The PDK used here is IHP SG13G2 with a modified .lib file: the timing, capacitance and power values were changed, while the .lef, .gds and wire RC files are unchanged. All results below are for the modified .lib, and differ from what the original PDK gives.

## src/rtl/mbist_response_comparator.sv

```systemverilog
// mbist_response_comparator
//   Receive side of the MBIST engine. Samples the generator's port-A read
//   stream, delays address and expected data to line up with the RAM read
//   latency, compares against the RAM output and reports the outcome to the
//   BIST controller.
//
//   Optional feature: define MBIST_CMP_DIAG_EN to accumulate the OR of all
//   miscompare syndromes on cp_fail_bitmap. Otherwise cp_fail_bitmap is 0.
//
// Ports
//   cp_clk, cp_rst_n  clock, asynchronous active-low reset
//   cp_en             enable; low stops new launches, pipeline keeps draining
//   cp_clr            synchronous clear of results, pipeline and FSM
//   cp_cap            capture enable from generator
//   cp_check_ce       check enable from generator
//   cp_we             generator write enable (0 = read)
//   cp_addr, cp_exp   generator address and expected read data
//   cp_dout           RAM read data, RD_LAT cycles after the address
//   cp_ag_done        generator done level
//   cp_fail           sticky fail flag
//   cp_fail_pulse     one-cycle pulse per miscompare
//   cp_fail_addr      address of first miscompare
//   cp_fail_cnt       saturating miscompare count
//   cp_fail_bitmap    OR of miscompare syndromes (diagnostic build only)
//   cp_done, cp_pass  results final / no miscompare seen
module mbist_response_comparator #(
    parameter int unsigned ADDR_W = 10,
    parameter int unsigned DATA_W = 36,
    parameter int unsigned RD_LAT = 1,
    parameter int unsigned CNT_W  = 16
) (
    input  logic              cp_clk,
    input  logic              cp_rst_n,
    input  logic              cp_en,
    input  logic              cp_clr,
    input  logic              cp_cap,
    input  logic              cp_check_ce,
    input  logic              cp_we,
    input  logic [ADDR_W-1:0] cp_addr,
    input  logic [DATA_W-1:0] cp_exp,
    input  logic [DATA_W-1:0] cp_dout,
    input  logic              cp_ag_done,
    output logic              cp_fail,
    output logic              cp_fail_pulse,
    output logic [ADDR_W-1:0] cp_fail_addr,
    output logic [CNT_W-1:0]  cp_fail_cnt,
    output logic [DATA_W-1:0] cp_fail_bitmap,
    output logic              cp_done,
    output logic              cp_pass
);

    localparam int unsigned DRN_W = 3;

    typedef enum logic [2:0] {
        ST_IDLE,
        ST_ARMED,
        ST_CHECK,
        ST_DRAIN,
        ST_DONE
    } state_e;

    state_e             state_q, state_d;
    logic [DRN_W-1:0]   drn_q, drn_d;
    logic               fail_q, fail_d;
    logic               pulse_q, pulse_d;
    logic [ADDR_W-1:0]  fail_addr_q, fail_addr_d;
    logic [CNT_W-1:0]   cnt_q, cnt_d;
    logic               done_q, done_d;
    logic               pass_q, pass_d;

    logic [RD_LAT-1:0]  vld_q;
    logic [ADDR_W-1:0]  addr_q [RD_LAT];
    logic [DATA_W-1:0]  exp_q  [RD_LAT];

    logic               sample;
    logic [DATA_W-1:0]  syn;
    logic               miscmp;

    // Launch a compare only for enabled read cycles while the test is running.
    assign sample = cp_en & cp_cap & cp_check_ce & ~cp_we &
                    ((state_q == ST_ARMED) | (state_q == ST_CHECK));

    // Oldest pipeline stage meets the RAM data of the same read.
    assign syn    = cp_dout ^ exp_q[RD_LAT-1];
    assign miscmp = vld_q[RD_LAT-1] & (|syn);

    // Address/expected-data delay line; only the valid bits need reset.
    always_ff @(posedge cp_clk) begin
        addr_q[0] <= cp_addr;
        exp_q[0]  <= cp_exp;
        for (int i = RD_LAT - 1; i > 0; i--) begin
            addr_q[i] <= addr_q[i-1];
            exp_q[i]  <= exp_q[i-1];
        end
    end

    // Next-state and result update; clear overrides everything.
    always_comb begin
        state_d     = state_q;
        drn_d       = drn_q;
        fail_d      = fail_q;
        pulse_d     = 1'b0;
        fail_addr_d = fail_addr_q;
        cnt_d       = cnt_q;

        if (miscmp) begin
            fail_d  = 1'b1;
            pulse_d = 1'b1;
            if (!fail_q) begin
                fail_addr_d = addr_q[RD_LAT-1];
            end
            if (cnt_q != {CNT_W{1'b1}}) begin
                cnt_d = cnt_q + CNT_W'(1);
            end
        end

        // FSM is frozen while disabled; in-flight compares still complete.
        if (cp_en) begin
            unique case (state_q)
                ST_IDLE: begin
                    if (cp_cap) state_d = ST_ARMED;
                end
                ST_ARMED, ST_CHECK: begin
                    if (cp_ag_done) begin
                        state_d = ST_DRAIN;
                        drn_d   = '0;
                    end else if (sample) begin
                        state_d = ST_CHECK;
                    end
                end
                // RD_LAT+1 cycles covers the last launched read.
                ST_DRAIN: begin
                    if (drn_q == DRN_W'(RD_LAT)) state_d = ST_DONE;
                    else                         drn_d   = drn_q + DRN_W'(1);
                end
                ST_DONE: begin
                    state_d = ST_DONE;
                end
                default: begin
                    state_d = ST_IDLE;
                end
            endcase
        end

        done_d = (state_d == ST_DONE);
        pass_d = done_d & ~fail_d;

        if (cp_clr) begin
            state_d     = ST_IDLE;
            drn_d       = '0;
            fail_d      = 1'b0;
            pulse_d     = 1'b0;
            fail_addr_d = '0;
            cnt_d       = '0;
            done_d      = 1'b0;
            pass_d      = 1'b0;
        end
    end

    // State, results and pipeline valids.
    always_ff @(posedge cp_clk or negedge cp_rst_n) begin
        if (!cp_rst_n) begin
            state_q     <= ST_IDLE;
            drn_q       <= '0;
            fail_q      <= 1'b0;
            pulse_q     <= 1'b0;
            fail_addr_q <= '0;
            cnt_q       <= '0;
            done_q      <= 1'b0;
            pass_q      <= 1'b0;
            vld_q       <= '0;
        end else begin
            state_q     <= state_d;
            drn_q       <= drn_d;
            fail_q      <= fail_d;
            pulse_q     <= pulse_d;
            fail_addr_q <= fail_addr_d;
            cnt_q       <= cnt_d;
            done_q      <= done_d;
            pass_q      <= pass_d;
            vld_q[0]    <= sample & ~cp_clr;
            for (int i = RD_LAT - 1; i > 0; i--) begin
                vld_q[i] <= vld_q[i-1] & ~cp_clr;
            end
        end
    end

`ifdef MBIST_CMP_DIAG_EN
    logic [DATA_W-1:0] bmp_q, bmp_d;

    // Per-column accumulation of failing bits.
    always_comb begin
        bmp_d = bmp_q;
        if (miscmp) bmp_d = bmp_q | syn;
        if (cp_clr) bmp_d = '0;
    end

    always_ff @(posedge cp_clk or negedge cp_rst_n) begin
        if (!cp_rst_n) bmp_q <= '0;
        else           bmp_q <= bmp_d;
    end

    assign cp_fail_bitmap = bmp_q;
`else
    assign cp_fail_bitmap = '0;
`endif

    assign cp_fail       = fail_q;
    assign cp_fail_pulse = pulse_q;
    assign cp_fail_addr  = fail_addr_q;
    assign cp_fail_cnt   = cnt_q;
    assign cp_done       = done_q;
    assign cp_pass       = pass_q;

endmodule

```

## config.mk

```make
export PLATFORM = ihp-sg13g2
export DESIGN_NAME = mbist_response_comparator
export DESIGN_NICKNAME = d
export VERILOG_FILES = /design/src/rtl/mbist_response_comparator.sv
export SDC_FILE = /design/constraint.sdc
export NUM_CORES = 1
export LEC_CHECK = 0
export ABC_AREA = 1
export BUFFER_PORTS_ARGS = -buffer_cell sg13g2_buf_2
export CAP_MARGIN = 20
export CORE_MARGIN = 18
export CORE_UTILIZATION = 46
export CTS_BUF_LIST = sg13g2_buf_2
export DETAILED_ROUTE_END_ITERATION = 10
export LIB_FILES = /design/modified/sg13g2_stdcell_typ_1p20V_25C.lib
export PLACE_DENSITY = 0.79
export SYNTH_ARGS = -nofsm -noshare
export SYNTH_HDL_FRONTEND = slang
export SYNTH_SLANG_ARGS = --single-unit
```

## constraint.sdc

```tcl
create_clock -name cp_clk -period 2.5 [get_ports cp_clk]
set_clock_uncertainty 0.1 [all_clocks]
set_input_delay 0.125 -clock cp_clk [delete_from_list [all_inputs] [get_ports cp_clk]]
set_output_delay 0.125 -clock cp_clk [all_outputs]
set_load 0.005 [all_outputs]
```

## ihp-sg13g2_excerpts/config.mk

```make
# Some lines of ihp-sg13g2/config.mk
# A value set with ?= is a default, which the design's own settings replace.
export DONT_USE_CELLS += \
sg13g2_lgcp_1 \
sg13g2_sighold \
sg13g2_slgcp_1 \
sg13g2_dfrbp_2
export IO_PLACER_V ?= Metal2
export IO_PLACER_H ?= Metal3
export MIN_ROUTING_LAYER    ?= Metal2
export MAX_ROUTING_LAYER    ?= Metal5
```

## ihp-sg13g2_excerpts/tech.lef

```lef
# Some lines of ihp-sg13g2/lef/sg13g2_tech.lef
LAYER Metal1
  TYPE ROUTING ;
  DIRECTION HORIZONTAL ;
  PITCH 0.42 ;
  WIDTH 0.16 ;
END Metal1
LAYER Metal2
  TYPE ROUTING ;
  DIRECTION VERTICAL ;
  PITCH 0.48 ;
  WIDTH 0.20 ;
END Metal2
LAYER Metal3
  TYPE ROUTING ;
  DIRECTION HORIZONTAL ;
  PITCH 0.42 ;
  WIDTH 0.20 ;
END Metal3
LAYER Metal4
  TYPE ROUTING ;
  DIRECTION VERTICAL ;
  PITCH 0.48 ;
  WIDTH 0.20 ;
END Metal4
LAYER Metal5
  TYPE ROUTING ;
  DIRECTION HORIZONTAL ;
  PITCH 0.42 ;
  WIDTH 0.20 ;
END Metal5
# Some lines of ihp-sg13g2/lef/sg13g2_stdcell.lef
SITE CoreSite
  CLASS CORE ;
  SIZE 0.48 BY 3.78 ;
END CoreSite
```

## ihp-sg13g2_excerpts/setRC.tcl

```tcl
# Some lines of ihp-sg13g2/setRC.tcl
# kohm/um and pF/um, for estimates until the routed wires are extracted.
set_layer_rc -layer Metal2 -resistance 2.53519E-03 -capacitance 1.69121E-04
set_layer_rc -layer Metal3 -resistance 1.54329E-03 -capacitance 1.82832E-04
set_layer_rc -layer Metal4 -resistance 6.31424E-04 -capacitance 1.66454E-04
set_layer_rc -layer Metal5 -resistance 6.84051E-04 -capacitance 8.57431E-05
set_wire_rc -signal -resistance 2.07259E-03 -capacitance 1.73072E-04
set_wire_rc -clock -resistance 2.48603E-03 -capacitance 1.44812E-04
```

## ihp-sg13g2_excerpts/modified/cells.lib

```liberty
/* modified .lib: these are not the original PDK's values */
/* Excerpt of the modified library that the flow read. Cells: for some kinds of gate, the type with
   the most instances after synthesis of the first run. Some cells of the worst setup path after
   layout of the first run are included. Delay tables are given for some arcs of that path, cut to
   the rows and columns near its slews and loads. Further tables are examples, with their first few
   index points only. Other cells, attributes and tables are omitted. */
/* /design/modified/sg13g2_stdcell_typ_1p20V_25C.lib (modified) */
library (sg13g2_stdcell_typ_1p20V_25C) {
  delay_model : table_lookup;
  capacitive_load_unit (1,pf);
  leakage_power_unit : "1pW";
  time_unit : "1ns";
  voltage_unit : "1V";
  input_threshold_pct_fall : 50;
  input_threshold_pct_rise : 50;
  nom_voltage : 1.2;
  output_threshold_pct_fall : 50;
  output_threshold_pct_rise : 50;
  slew_lower_threshold_pct_fall : 20;
  slew_lower_threshold_pct_rise : 20;
  slew_upper_threshold_pct_fall : 80;
  slew_upper_threshold_pct_rise : 80;
  power_lut_template (POWER_7x7ds1) {
    variable_1 : input_transition_time;
    variable_2 : total_output_net_capacitance;
  }
  lu_table_template (TIMING_DELAY_7x7ds1) {
    variable_1 : input_net_transition;
    variable_2 : total_output_net_capacitance;
  }
  power_lut_template (passive_POWER_7x1ds1) {
    variable_1 : input_transition_time;
  }
  cell (sg13g2_a21oi_1) {
    area : 9.072;
    cell_leakage_power : 120.201;
    pin (Y) {
      direction : "output";
      function : "!((A1*A2)+B1)";
      timing () {
        related_pin : "A1";
        timing_sense : negative_unate;
        timing_type : combinational;
        cell_rise (TIMING_DELAY_7x7ds1) {
          index_1 ("0.0186, 0.0966");
          index_2 ("0.001, 0.0234");
          values ( \
            "0.0942895, 0.359193", \
            "0.146022, 0.424436" \
          );
        }
      }
    }
    pin (A1) {
      direction : "input";
      capacitance : 0.00310434;
      rise_capacitance : 0.0030755;
      fall_capacitance : 0.00313318;
    }
    pin (A2) {
      direction : "input";
      capacitance : 0.00314097;
      rise_capacitance : 0.00318869;
      fall_capacitance : 0.00309325;
    }
    pin (B1) {
      direction : "input";
      capacitance : 0.00296464;
      rise_capacitance : 0.00303726;
      fall_capacitance : 0.00289202;
    }
  }
  cell (sg13g2_and3_1) {
    area : 12.7008;
    cell_leakage_power : 101.197;
    pin (X) {
      direction : "output";
      function : "(A*B*C)";
      timing () {
        related_pin : "A";
        timing_sense : positive_unate;
        timing_type : combinational;
        cell_rise (TIMING_DELAY_7x7ds1) {
          index_1 ("0.0186, 0.0966");
          index_2 ("0.001, 0.0234");
          values ( \
            "0.17171, 0.31612", \
            "0.232447, 0.377832" \
          );
        }
      }
    }
    pin (A) {
      direction : "input";
      capacitance : 0.00276393;
      rise_capacitance : 0.00275617;
      fall_capacitance : 0.00277168;
    }
    pin (B) {
      direction : "input";
      capacitance : 0.00274071;
      rise_capacitance : 0.00278662;
      fall_capacitance : 0.0026948;
    }
    pin (C) {
      direction : "input";
      capacitance : 0.0027495;
      rise_capacitance : 0.0028085;
      fall_capacitance : 0.0026905;
    }
  }
  cell (sg13g2_buf_1) {
    area : 7.2576;
    cell_leakage_power : 93.7694;
    pin (X) {
      direction : "output";
      function : "A";
    }
    pin (A) {
      direction : "input";
      capacitance : 0.00217285;
      rise_capacitance : 0.00220102;
      fall_capacitance : 0.00214469;
    }
  }
  cell (sg13g2_buf_8) {
    area : 23.5872;
    pin (X) {
      direction : "output";
      function : "A";
      timing () {
        related_pin : "A";
        timing_sense : positive_unate;
        timing_type : combinational;
        cell_rise (TIMING_DELAY_7x7ds1) {
          index_1 ("0.0966, 0.174");
          index_2 ("0.001, 0.1872, 0.312");
          values ( \
            "0.18642, 0.333713, 0.420712", \
            "0.235369, 0.386569, 0.473381" \
          );
        }
      }
    }
    pin (A) {
      direction : "input";
      capacitance : 0.00822315;
      rise_capacitance : 0.0083605;
      fall_capacitance : 0.00808581;
    }
  }
  cell (sg13g2_dfrbpq_1) {
    area : 48.9888;
    cell_leakage_power : 515.621;
    pin (Q) {
      direction : "output";
      function : "IQ";
    }
    pin (CLK) {
      direction : "input";
      capacitance : 0.00252041;
      rise_capacitance : 0.00270211;
      fall_capacitance : 0.00230842;
      internal_power () {
        rise_power (passive_POWER_7x1ds1) {
          index_1 ("0.0186, 0.0966");
          values ( \
            "0.0106049, 0.0102341" \
          );
        }
      }
    }
    pin (D) {
      direction : "input";
      capacitance : 0.00129185;
      rise_capacitance : 0.00128267;
      fall_capacitance : 0.00130105;
    }
    pin (RESET_B) {
      direction : "input";
      capacitance : 0.00462886;
      rise_capacitance : 0.0046379;
      fall_capacitance : 0.00462133;
    }
    ff (IQ,IQN) {
      clear : "RESET_B'";
      clocked_on : "CLK";
      next_state : "D";
    }
  }
  cell (sg13g2_dfrbpq_2) {
    area : 50.8032;
    pin (Q) {
      direction : "output";
      function : "IQ";
      timing () {
        related_pin : "CLK";
        timing_sense : non_unate;
        timing_type : rising_edge;
        cell_rise (TIMING_DELAY_7x7ds1) {
          index_1 ("0.0186, 0.0966, 0.174");
          index_2 ("0.001, 0.0468, 0.078");
          values ( \
            "0.204324, 0.291879, 0.345021", \
            "0.250134, 0.337678, 0.390779", \
            "0.281472, 0.368996, 0.422048" \
          );
        }
      }
    }
    pin (CLK) {
      direction : "input";
      capacitance : 0.00252894;
      rise_capacitance : 0.00271095;
      fall_capacitance : 0.0023166;
    }
    pin (D) {
      direction : "input";
      capacitance : 0.00129518;
      rise_capacitance : 0.00128613;
      fall_capacitance : 0.00130425;
    }
    pin (RESET_B) {
      direction : "input";
      capacitance : 0.00466896;
      rise_capacitance : 0.00467838;
      fall_capacitance : 0.0046611;
    }
    ff (IQ,IQN) {
      clear : "RESET_B'";
      clocked_on : "CLK";
      next_state : "D";
    }
  }
  cell (sg13g2_inv_1) {
    area : 5.4432;
    cell_leakage_power : 57.3329;
    pin (Y) {
      direction : "output";
      function : "!(A)";
      timing () {
        related_pin : "A";
        timing_sense : negative_unate;
        timing_type : combinational;
        cell_rise (TIMING_DELAY_7x7ds1) {
          index_1 ("0.0186, 0.0966, 0.174");
          index_2 ("0.001, 0.0234, 0.039");
          values ( \
            "0.0347543, 0.143476, 0.216552", \
            "0.0673184, 0.215271, 0.291258", \
            "0.0835862, 0.272141, 0.356991" \
          );
        }
      }
    }
    pin (A) {
      direction : "input";
      capacitance : 0.00341227;
      rise_capacitance : 0.00347385;
      fall_capacitance : 0.00335069;
    }
  }
  cell (sg13g2_nand2_1) {
    area : 7.2576;
    cell_leakage_power : 83.683;
    pin (Y) {
      direction : "output";
      function : "!(A*B)";
      timing () {
        related_pin : "A";
        timing_sense : negative_unate;
        timing_type : combinational;
        cell_rise (TIMING_DELAY_7x7ds1) {
          index_1 ("0.0186, 0.0966");
          index_2 ("0.001, 0.0234");
          values ( \
            "0.0295334, 0.112918", \
            "0.0568173, 0.168367" \
          );
        }
      }
      internal_power () {
        related_pin : "B";
        rise_power (POWER_7x7ds1) {
          index_1 ("0.0186, 0.0966");
          index_2 ("0.001, 0.0234");
          values ( \
            "0.00145779, 0.00156805", \
            "0.00134379, 0.00146632" \
          );
        }
      }
    }
    pin (A) {
      direction : "input";
      capacitance : 0.00346312;
      rise_capacitance : 0.00351317;
      fall_capacitance : 0.00341306;
    }
    pin (B) {
      direction : "input";
      capacitance : 0.00357374;
      rise_capacitance : 0.00371524;
      fall_capacitance : 0.00343224;
    }
  }
  cell (sg13g2_nand4_1) {
    area : 10.8864;
    pin (Y) {
      direction : "output";
      function : "!(A*B*C*D)";
      timing () {
        related_pin : "A";
        timing_sense : negative_unate;
        timing_type : combinational;
        cell_fall (TIMING_DELAY_7x7ds1) {
          index_1 ("0.0966, 0.174");
          index_2 ("0.001, 0.0234");
          values ( \
            "0.108269, 0.350351", \
            "0.132214, 0.393568" \
          );
        }
      }
    }
    pin (A) {
      direction : "input";
      capacitance : 0.00344524;
      rise_capacitance : 0.00348296;
      fall_capacitance : 0.0034075;
    }
    pin (B) {
      direction : "input";
      capacitance : 0.00361241;
      rise_capacitance : 0.00372838;
      fall_capacitance : 0.00349643;
    }
    pin (C) {
      direction : "input";
      capacitance : 0.00363488;
      rise_capacitance : 0.0037661;
      fall_capacitance : 0.00350366;
    }
    pin (D) {
      direction : "input";
      capacitance : 0.00359921;
      rise_capacitance : 0.00374552;
      fall_capacitance : 0.0034529;
    }
  }
  cell (sg13g2_nor2_1) {
    area : 7.2576;
    cell_leakage_power : 77.1189;
    pin (Y) {
      direction : "output";
      function : "!(A+B)";
    }
    pin (A) {
      direction : "input";
      capacitance : 0.00346638;
      rise_capacitance : 0.00343389;
      fall_capacitance : 0.00349887;
    }
    pin (B) {
      direction : "input";
      capacitance : 0.00332773;
      rise_capacitance : 0.00341176;
      fall_capacitance : 0.00324369;
    }
  }
  cell (sg13g2_nor2b_2) {
    area : 12.7008;
    pin (Y) {
      direction : "output";
      function : "!(A+!B_N)";
      timing () {
        related_pin : "A";
        timing_sense : negative_unate;
        timing_type : combinational;
        cell_rise (TIMING_DELAY_7x7ds1) {
          index_1 ("0.0966, 0.174, 0.3294");
          index_2 ("0.001, 0.0468, 0.078");
          values ( \
            "0.0913234, 0.359993, 0.520751", \
            "0.109832, 0.419763, 0.582815", \
            "0.135549, 0.522722, 0.702803" \
          );
        }
      }
    }
    pin (A) {
      direction : "input";
      capacitance : 0.00646568;
      rise_capacitance : 0.0066439;
      fall_capacitance : 0.00628748;
    }
    pin (B_N) {
      direction : "input";
      capacitance : 0.00305574;
      rise_capacitance : 0.00310652;
      fall_capacitance : 0.00300495;
    }
  }
  cell (sg13g2_o21ai_1) {
    area : 9.072;
    cell_leakage_power : 182.362;
    pin (Y) {
      direction : "output";
      function : "!((A1+A2)*B1)";
      timing () {
        related_pin : "A1";
        timing_sense : negative_unate;
        timing_type : combinational;
        cell_rise (TIMING_DELAY_7x7ds1) {
          index_1 ("0.0186, 0.0966");
          index_2 ("0.001, 0.0234, 0.039");
          values ( \
            "0.129004, 0.4316, 0.638799", \
            "0.184022, 0.494142, 0.701887" \
          );
        }
      }
    }
    pin (A1) {
      direction : "input";
      capacitance : 0.00414701;
      rise_capacitance : 0.00426094;
      fall_capacitance : 0.00403307;
    }
    pin (A2) {
      direction : "input";
      capacitance : 0.00410894;
      rise_capacitance : 0.00433887;
      fall_capacitance : 0.003879;
    }
    pin (B1) {
      direction : "input";
      capacitance : 0.00394784;
      rise_capacitance : 0.00405853;
      fall_capacitance : 0.00383716;
    }
  }
  cell (sg13g2_or2_1) {
    area : 9.072;
    cell_leakage_power : 90.767;
    pin (X) {
      direction : "output";
      function : "(A+B)";
      timing () {
        related_pin : "A";
        timing_sense : positive_unate;
        timing_type : combinational;
        cell_rise (TIMING_DELAY_7x7ds1) {
          index_1 ("0.0186, 0.0966");
          index_2 ("0.001, 0.0234, 0.039");
          values ( \
            "0.0997691, 0.216544, 0.29342", \
            "0.165549, 0.28325, 0.36022" \
          );
        }
      }
    }
    pin (A) {
      direction : "input";
      capacitance : 0.00278969;
      rise_capacitance : 0.00277901;
      fall_capacitance : 0.00280035;
    }
    pin (B) {
      direction : "input";
      capacitance : 0.00259575;
      rise_capacitance : 0.00265432;
      fall_capacitance : 0.00253716;
    }
  }
  cell (sg13g2_tiehi) {
    area : 7.2576;
    cell_leakage_power : 40.6463;
    pin (L_HI) {
      direction : "output";
      function : "1";
    }
  }
  cell (sg13g2_xnor2_1) {
    area : 14.5152;
    cell_leakage_power : 251.249;
    pin (Y) {
      direction : "output";
      function : "!(A^B)";
      timing () {
        related_pin : "A";
        timing_sense : non_unate;
        timing_type : combinational;
        cell_rise (TIMING_DELAY_7x7ds1) {
          index_1 ("0.0186, 0.0966");
          index_2 ("0.001, 0.0234");
          values ( \
            "0.0587478, 0.201328", \
            "0.0884928, 0.23607" \
          );
        }
      }
      internal_power () {
        related_pin : "B";
        rise_power (POWER_7x7ds1) {
          index_1 ("0.0186, 0.0966, 0.174");
          index_2 ("0.001, 0.0234");
          values ( \
            "0.00453416, 0.00451531", \
            "0.00434196, 0.00443182", \
            "0.00434514, 0.00443976" \
          );
        }
      }
    }
    pin (A) {
      direction : "input";
      capacitance : 0.00477852;
      rise_capacitance : 0.00480673;
      fall_capacitance : 0.00475031;
    }
    pin (B) {
      direction : "input";
      capacitance : 0.00432506;
      rise_capacitance : 0.00434317;
      fall_capacitance : 0.00430696;
    }
  }
}
```

# results with the modified .lib
After elaboration in Yosys (flattened, before gate mapping)

Memories as Yosys holds them, arrays and structs flattened.
Cells that the tools add are included.

Bits in writable memories: 46
Register bits: 37
Word-level logic and storage cells: 69
Memories kept: 2

Add/sub/neg operators: 2
Bitwise logic cells: 12
Reductions and logical operators: 10
Eq/ne operators: 10
Muxes and demuxes: 24

Memories:

| name   | words | bits a word | read ports | clocked after Yosys merged registers in | wr ports | RTL line | text |
|---|---|---|---|---|---|---|---|
| exp_q  | 1     | 36          | 1          | 0                                       | 1        | 73       | `logic [DATA_W-1:0] exp_q [RD_LAT];` |
| addr_q | 1     | 10          | 1          | 0                                       | 1        | 72       | `logic [ADDR_W-1:0] addr_q [RD_LAT];` |

Operators by type and width:

| operator                | number |
|---|---|
| $mux W16                | 3 |
| $reduce_or A36 Y1       | 1 |
| $xor A36 B36 Y36        | 1 |
| $mux W10                | 3 |
| $mux W3                 | 10 |
| $add A16 B1 Y16 const B | 1 |
| $ne A16 B16 Y1 const B  | 1 |
| $pmux W3 S4             | 1 |
| $and A1 B1 Y1           | 7 |
| $eq A3 B1 Y1 const B    | 2 |
| $eq A3 B2 Y1 const B    | 2 |
| $eq A3 B3 Y1 const B    | 2 |
| $mux W1                 | 6 |
| $ne A3 B3 Y1 const B    | 2 |
| $pmux W3 S2             | 1 |
| $reduce_bool A2 Y1      | 3 |
| $reduce_and A2 Y1       | 2 |
| $reduce_and A4 Y1       | 1 |
| $add A3 B1 Y3 const B   | 1 |
| $logic_not A3 Y1        | 1 |
| $not A1 Y1              | 3 |
| $reduce_bool A3 Y1      | 1 |
| $ne A2 B2 Y1 const B    | 1 |
| $reduce_or A2 Y1        | 1 |
| $or A1 B1 Y1            | 1 |

Longest topological paths before layout

Gate-level depths: netlist of the first run.

Word-level depth: 11
Gate-level depth with buffers: 14
Gate-level depth less buffers: 14

Worst setup path after synthesis of the first run

Ideal clock, no wire load.

Path type: register -> register
Start point: reg cnt_q[0] (netlist: cp_fail_cnt[0])
End point: reg cnt_q[9] (netlist: cp_fail_cnt[9])
Setup slack: -211 ps
Cell stages (with the launch flop): 12
Data required time: 2247 ps
Buffers on the path: 1
Arrival time: 2457 ps
Cell sequence: dfrbpq_1 -> nand4_1 -> nor2b_2 -> nand4_1 -> nor2b_2 -> nand4_1 -> nor2b_2 -> nand4_1 -> nand2_2 -> buf_8 -> nand2_1 -> nand2_1

Longest elaborated chain between the ends: 4

RTL lines:

| what                     | RTL line | text |
|---|---|---|
| start: declaration       | 67       | `logic [CNT_W-1:0] cnt_q, cnt_d;` |
| start signal: assignment | 178      | `cnt_q <= cnt_d;` |
| $add A16 B1 Y16          | 113      | `cnt_d = cnt_q + CNT_W'(1);` |
| $mux W16                 | 112      | `if (cnt_q != {CNT_W{1'b1}}) begin` |
| $mux W16                 | 106      | `if (miscmp) begin` |
| $mux W16                 | 148      | `if (cp_clr) begin` |

Parallel ways exist; a longest one is shown, timed or not. The select of a mux whose other input is x is not followed.
A chain may end at the register's enable or synchronous reset.

Worst setup path after layout of the first run

Start point: reg cnt_q[2] (netlist: cp_fail_cnt[2])
End point: reg cnt_q[4] (netlist: cp_fail_cnt[4])

Same word-level chain as after synthesis.

Use of the excerpt's cells after synthesis of the first run

Cells by type:

| library cell                  | number | total area (um2) |
|---|---|---|
| nand2_1                       | 85     | 616.9 |
| dfrbpq_1                      | 83     | 4066.1 |
| buf_1                         | 40     | 290.3 |
| xnor2_1                       | 32     | 464.5 |
| inv_1                         | 28     | 152.4 |
| nor2_1                        | 13     | 94.3 |
| o21ai_1                       | 11     | 99.8 |
| nand4_1                       | 10     | 108.9 |
| a21oi_1                       | 5      | 45.4 |
| and3_1                        | 3      | 38.1 |
| nor2b_2                       | 3      | 38.1 |
| or2_1                         | 3      | 27.2 |
| buf_8                         | 1      | 23.6 |
| tiehi                         | 1      | 7.3 |
| types not in the excerpt (11) | 60     | 600.6 |
| total                         | 378    | 6673.4 |

Worst setup path after layout of the first run, arc by arc

Loads are pin plus wire capacitance. Wire resistance can move a delay away from a plain table lookup.

Path type: register -> register
Clock arrival at the launching flip-flop: 0.7115 ns

Arc by arc:

| library cell | pins     | transitions  | input wire delay (ns) | input transition (ns) | load (pF) | arc delay (ns) |
|---|---|---|---|---|---|---|
| dfrbpq_2     | CLK -> Q | rise -> rise | 0.0000                | 0.1409                | 0.0196    | 0.3036 |
| nand4_1      | D -> Y   | rise -> fall | 0.0001                | 0.0637                | 0.0138    | 0.2608 |
| nor2b_2      | A -> Y   | fall -> rise | 0.0001                | 0.2351                | 0.0083    | 0.1743 |
| nand4_1      | A -> Y   | rise -> fall | 0.0001                | 0.1470                | 0.0096    | 0.2212 |
| nor2b_2      | A -> Y   | fall -> rise | 0.0001                | 0.1946                | 0.0072    | 0.1569 |
| nand4_1      | A -> Y   | rise -> fall | 0.0001                | 0.1313                | 0.0105    | 0.2254 |
| nor2b_2      | A -> Y   | fall -> rise | 0.0001                | 0.2036                | 0.0086    | 0.1683 |
| nand4_1      | A -> Y   | rise -> fall | 0.0001                | 0.1413                | 0.0163    | 0.2950 |
| nand2_2      | A -> Y   | fall -> rise | 0.0002                | 0.2808                | 0.0269    | 0.1774 |
| buf_8        | A -> X   | rise -> rise | 0.0002                | 0.1476                | 0.0566    | 0.2632 |
| nand2_1      | A -> Y   | rise -> fall | 0.0005                | 0.0889                | 0.0044    | 0.0875 |
| nand2_1      | A -> Y   | fall -> rise | 0.0000                | 0.0635                | 0.0019    | 0.0494 |

Arrival time: 3.0961 ns
Data required time: 2.9832 ns
Setup slack: -0.1129 ns

# results with the modified .lib
==> results.py, run 1 <==
metrics = {
    "clock_network": {
        "htree_levels": 4,
        "clock-sinks": 83,
        "cts_buffers": 17,
        "root_buffer": "buf_2",
        "clockBufferDepth": 2,
        "clock_latency_ns": 0.73,
        "clk_pin_slew_worst_paths_ns": 0.14,
        "cts_tree": "built",
    },
    "worst_setup_path": {
        "start_kind": "flop",
        "critical_path.top_delay_family": "simple AND/OR/NAND/NOR gates",
        "crit_fanout": 8,
        "path_buf_inv": 1,
        "cpMaxStageDelayCell": "dfrbpq_2",
        "cp_cell_sequence": "nand4_1 -> nor2b_2 -> nand4_1 -> nor2b_2 -> nand4_1 -> nor2b_2 -> nand4_1 -> nand2_2 -> buf_8 -> nand2_1 -> nand2_1",
        "crit_top_cell": "nand4_1",
        "reg2reg_from": "cp_fail_cnt[2]",
        "required_ns": 2.98,
        "crit_type": "flop to flop",
        "worstPathArrival_ns": 3.10,
        "worstSetupStartpoint": "cp_fail_cnt[2]",
        "r2r_slack_ns": -0.11,
        "endpoint_kind": "flop",
        "max_stage_delay_ns": 0.30,
        "rr_endpoint": "cp_fail_cnt[4]",
        "ff2ff_path_depth": 11,
    },
    "layout": {
        "drive_above_1_share": 0.306,
        "final_cell_mix": "buf_2, dfrbpq_1, nand2_1, dlygate4sd3_1, tiehi",
        "layout_commonest_cell": "buf_2",
        "nNetsFinal": 748,
        "n_antenna_cell": 0,
        "nFillCells": 645,
        "fin_cells": 669,
        "seq_area_sq_um": 4080,
        "multiInputGateArea_sq_um": 2260,
        "area_delta_synth_final_pct": 46.1,
    },
    "drt": {
        "drc": 0,
        "dr_wl_metal4_microns": 821,
        "wl_per_cell_microns": 22.7,
        "drt_iter0_drc": 159,
        "drtAntennaViolNets": 0,
        "wl_microns": 15200,
        "drt-pass1-iter-count": 6,
        "metal3_length_microns": 5220,
        "vias_per_cell": 4.91,
        "wl_metal2_microns": 9130,
        "vias": 3282,
    },
    "grt": {
        "grt_pass1_vias": 3274,
        "gr-total-overflow": 0,
        "grt.total_usage": 0.0828,
        "grt_max_degree": 17,
        "grt_pass1_wl_microns": 22400,
        "antenna_found_initial": 0,
    },
    "synth": {
        "synth_area_sq_um": 6670,
        "ys_warn_count": 1,
        "ys_ff_latch": 83,
        "synth_area_per_cell_sq_um": 17.7,
        "synth.distinct_cells": 25,
        "yosysSeqAreaShare": 0.609,
        "netlist_instances": 378,
    },
    "floorplanning": {
        "io_pins": 156,
        "initial_core_util": 0.475,
        "tap_cells": 0,
        "coreArea_sq_um": 14100,
        "die_h_microns": 156,
        "row_count": 31,
        "dieArea_sq_um": 24500,
        "die_w_microns": 156,
    },
    "power": {
        "swShare": 0.157,
        "clock_power_share": 0.205,
        "seq_power_share": 0.714,
        "power_mw": 2.40,
        "power.switching_mw": 0.378,
        "peakVddDrop_v": 0.00372,
        "power_leakage_nw": 273,
        "p_comb_frac": 0.080,
        "p_int_mw": 2.02,
        "p_per_area_nw_per_um2": 247,
    },
    "timing": {
        "setup_ws_ns": -0.113,
        "fin_crit_ns": 2.61,
        "drv_fanout": 1,
        "setup_viol": 15,
        "final_hold_viol_count": 0,
        "hold_slack_ns": 0.0589,
        "max_freq_ghz": 0.383,
        "timing.final.max_slew_violations": 0,
        "fin_setup_tns_ns": -1.45,
        "slew_headroom": 0.840,
        "max_slew.worst_pin.slew_ns": 0.402,
        "finalCritPeriodShare": 1.05,
        "rsz0062_at_grt": "yes",
    },
    "placed_design": {
        "dp_hpwl_microns": 11200,
        "dp_cells": 571,
        "port_buffers": 119,
        "place.gp.congestion": 0.506,
    },
    "hold_path": {
        "min_to": "cp_pass",
        "min_path_cells": 7,
        "hold_class": "input port to flop",
        "hp-start": "cp_dout[15]",
    },
    "status": {
        "status": "finished with violations",
        "violations": "fanout limit, setup timing",
    },
    "run": {
        "drv_cap": 0,
    },
}
-- sequential cells by signal, indices dropped and copies added (netlist names) --
| name | count |
|---|---|
| addr_q | 10 |
| cp_done | 1 |
| cp_fail | 1 |
| cp_fail_addr | 10 |
| cp_fail_cnt | 16 |
| cp_fail_pulse | 1 |
| cp_pass | 1 |
| drn_q | 3 |
| exp_q | 36 |
| state_q | 3 |
| vld_q | 1 |
-- worst max path at each step --
stage / to / depth (start not counted)
2_1_floorplan: cp_fail_cnt[9] / 11
3_3_place_gp: cp_fail_addr[9] / 11
3_5_place_dp: cp_fail_addr[2] / 11
4_1_cts: cp_fail_cnt[2] / 11
5_1_grt: cp_fail_cnt[7] / 11
6_report: cp_fail_cnt[4] / 11
-- cell type report --
cell class              count  share of cell area
clock buffers              30              0.0279
flip-flops and latches     83               0.418
multi-input cells         223               0.232
tie cells                  82              0.0610
inverters                  28              0.0164
repair buffers            223               0.245
-- tightest hold or removal path: cells and delay by family --
kind,cells,cell delay [ns]
xor gates and xnor gates,1,0.09
buffers and inverters,2,0.21
and+or+nand+nor,4,0.40
-- routing by layer --
| layer | global-route usage | part of all wire | vias up |
|---|---|---|---|
| Metal2 | 0.239 | 0.60 | 1427 |
| Metal5 | 0 | 0 | - |
| Metal1 | - | - | 1723 |
| Metal4 | 0.00620 | 0.054 | 0 |
| Metal3 | 0.103 | 0.34 | 132 |
-- per-stage QoR --
step	util	cell area (sq um)	setup slack, ns
after floorplan	-	7260	-0.164
after global placement	0.595	8370	-0.0568
after detailed placement	0.595	8370	-0.116
after CTS	0.683	9610	-0.0270
after global routing	0.693	9750	-0.331
final	0.693	9750	-0.113
-- cell usage after synthesis --
library cell	count	area [sq um]
nand2_1	85	617
dfrbpq_1	83	4070
buf_1	40	290
xnor2_1	32	464
inv_1	28	152
nand3_1	26	236
nor2_1	13	94.3
o21ai_1	11	99.8
nand4_1	10	109
nor3_1	8	72.6
nand2b_1	7	63.5
xor2_1	7	102
a21oi_1	5	45.4
and3_1	3	38.1
nor2b_1	3	27.2
nor2b_2	3	38.1
or2_1	3	27.2
a21o_1	2	25.4
nand3b_1	2	25.4
nor4_1	2	21.8
buf_2	1	9.07
buf_8	1	23.6
nand2_2	1	10.9
tiehi	1	7.26
tielo	1	7.26
-- timing repair --
item,4_1_cts,5_1_grt
gates cloned,0,0
resized for setup,8,33
pin swaps,5,22
setup buffers,14,3
hold buffers,51,0
setup endpoints to repair,23,26
endpoints found under the hold margin,67,0
-- logic make-up after synthesis --
logic type,share of synthesized area
AOI/OAI and AO/OA,0.0256
and+or+nand+nor,0.207
DFF,0.609
other,0.00218
buffers and inverters,0.0712
xor gates and xnor gates,0.0848
-- power by group through the flow --
stage	Clock, mW	Combinational (mW)	Sequential (mW)
after floorplan	0	0.0709	1.76
after global placement	0	0.128	1.76
after detailed placement	0	0.134	1.77
after CTS	0.508	0.182	1.72
after global routing	0.566	0.213	1.72
final	0.493	0.193	1.72
Note: power is estimated with default switching activity, not from simulation.
==> run 2: changes to the inputs <==
CORE_UTILIZATION = 51   (was 46)
PLACE_DENSITY = 0.84   (was 0.79)
clock period = 2.7 ns   (was 2.5 ns; I/O delays follow)
# results with the modified .lib
==> run 2 against run 1 <==
Wire length rose by 4.7%. Clock power decreased by 5.9%. Die area decreased by 7.6%. Sequential power is 8% lower. Hold slack worse by 0.0030 ns. Sequential cell count did not move. Combinational power shrank 7%. Core utilization up 5.9 points. Maximum frequency is 12% lower. The flow still finishes with violations (fanout limit, setup timing).
==> results.py, run 2 (synthesis gave the netlist of run 1 again) <==
metrics = {
    "layout": {
        "largest_register_ffs": 36,
        "drive_above_1_share": 0.265,
        "area_delta_synth_final_pct": 45.4,
        "layout_commonest_cell": "buf_2",
        "n_antenna_cell": 0,
        "finish.utilization": 0.752,
        "nNetsFinal": 750,
        "regMostFlops": "exp_q",
        "final_cell_mix": "buf_2, nand2_1, dfrbpq_1, dlygate4sd3_1, tiehi",
    },
    "power": {
        "swShare": 0.160,
        "p_int_mw": 1.88,
        "power_leakage_nw": 222,
        "seq_power_share": 0.712,
        "peakVddDrop_v": 0.00252,
        "power_mw": 2.23,
        "clock_power_share": 0.208,
        "power.switching_mw": 0.358,
        "p_per_area_nw_per_um2": 230,
        "p_comb_frac": 0.081,
    },
    "clock_network": {
        "cts_buffers": 17,
        "clock-sinks": 83,
        "htree_levels": 4,
        "clock_latency_ns": 0.76,
        "cts_tree": "built",
        "clockBufferDepth": 2,
        "clk_pin_slew_worst_paths_ns": 0.14,
        "root_buffer": "buf_2",
    },
    "drt": {
        "drt_iter0_drc": 219,
        "wl_microns": 15900,
        "metal3_length_microns": 5580,
        "dr_wl_metal4_microns": 718,
        "drtAntennaViolNets": 0,
        "drc": 0,
        "vias_per_cell": 4.93,
        "wl_per_cell_microns": 23.7,
        "vias": 3311,
        "wl_metal2_microns": 9580,
        "drt-pass1-iter-count": 4,
    },
    "timing": {
        "fin_setup_tns_ns": -0.737,
        "rsz0062_at_grt": "yes",
        "fin_crit_ns": 2.98,
        "setup_viol": 12,
        "finalCritPeriodShare": 1.10,
        "hold_slack_ns": 0.0559,
        "max_slew.worst_pin.slew_ns": 0.388,
        "setup_ws_ns": -0.279,
        "timing.final.max_slew_violations": 0,
        "final_hold_viol_count": 0,
        "slew_headroom": 0.845,
        "max_freq_ghz": 0.336,
        "drv_fanout": 1,
    },
    "placed_design": {
        "place.gp.congestion": 0.542,
        "port_buffers": 119,
        "dp_hpwl_microns": 11500,
    },
    "worst_setup_path": {
        "cp_cell_sequence": "nand4_1 -> buf_1 -> buf_1 -> buf_1 -> buf_1 -> buf_1 -> buf_1 -> buf_1 -> buf_1 -> buf_1 -> nand2b_1 -> inv_1 -> nor3_1 -> nand3_1 -> nand2_1",
        "endpoint_kind": "flop",
        "cpMaxStageDelayCell": "dfrbpq_2",
        "crit_fanout": 3,
        "max_stage_delay_ns": 0.29,
        "required_ns": 3.21,
        "worstPathArrival_ns": 3.48,
        "crit_type": "flop to flop",
        "crit_top_cell": "buf_1",
        "start_kind": "flop",
    },
    "floorplanning": {
        "die_w_microns": 150,
        "die_h_microns": 150,
        "io_pins": 156,
        "dieArea_sq_um": 22600,
        "coreArea_sq_um": 12900,
        "tap_cells": 0,
        "row_count": 30,
        "initial_core_util": 0.517,
    },
    "grt": {
        "grt_max_degree": 17,
        "gr-total-overflow": 0,
        "grt_pass1_wl_microns": 22900,
        "grt_pass1_vias": 3275,
        "grt.total_usage": 0.0935,
        "antenna_found_initial": 0,
    },
    "hold_path": {
        "hold_class": "input port to flop",
    },
    "status": {
        "status": "finished with violations",
        "violations": "fanout limit, setup timing",
    },
    "run": {
        "drv_cap": 0,
    },
}
==> run 2: cell count changes in the layout (fill, tap and decap cells not counted), sizes merged <==
| cell | previous run | this run |
|---|---|---|
| dlygate4sd3 | 51 | 53 |
==> run 2: final timing paths <==
check	start	endpoint	cells past startpoint	slack, ns
min	cp_ag_done	drn_q[1]	6	0.06
min in group asynchronous	cp_rst_n	cp_fail_cnt[4]	2	0.39
max	cp_fail_cnt[1]	cp_fail_cnt[4]	15	-0.28
min reg2reg	addr_q[0][8]	cp_fail_addr[8]	2	0.27
max in group asynchronous	cp_rst_n	cp_fail_addr[4]	4	1.15
max reg2reg	cp_fail_cnt[1]	cp_fail_cnt[4]	15	-0.28
==> run 2: worst max-delay path: cells and delay by family, from the launching register on <==
kind                   cells  cell delay [ns]
buffers and inverters     10             1.73
DFF                        1             0.29
and+or+nand+nor            5             0.71
==> run 2: cell type report <==
type                    instances  area [sq um]
flip-flops and latches         83          4070
inverters                      28           156
fillers                       563          3200
clock buffers                  30           272
repair buffers                225          2450
tie cells                      82           595
multi-input cells             223          2150
==> run 2: power by group through the flow <==
stage	combinational, mW	clock (mW)	sequential, mW
finish	0.180	0.464	1.59
detailed placement	0.122	0	1.63
global placement	0.116	0	1.63
CTS	0.166	0.470	1.59
global route	0.197	0.528	1.59
floorplan	0.0657	0	1.63
==> run 2: through the flow <==
| stage | cells | setup slack (ns) | cell area (sq um) |
|---|---|---|---|
| floorplan | 458 | 0.00000311 | 7260 |
| global placement | 574 | 0.0900 | 8350 |
| detailed placement | 574 | -0.0435 | 8350 |
| CTS | 657 | 0.0186 | 9470 |
| global route | 671 | -0.417 | 9700 |
| finish | 671 | -0.279 | 9700 |
==> run 2: layer usage <==
layer | GRT usage | vias to the layer above
Metal1 | - | 1724
Metal2 | 0.273 | 1468
Metal3 | 0.119 | 117
Metal4 | 0.000206 | 2
Metal5 | 0 | -
==> run 2: timing repair <==
item / in CTS / in global routing
hold buffers: 51 / 2
setup buffers: 2 / 12
endpoints found under the setup margin: 15 / 26
hold endpoints to repair: 64 / 3
gates resized for setup: 2 / 21
pin swaps: 0 / 12
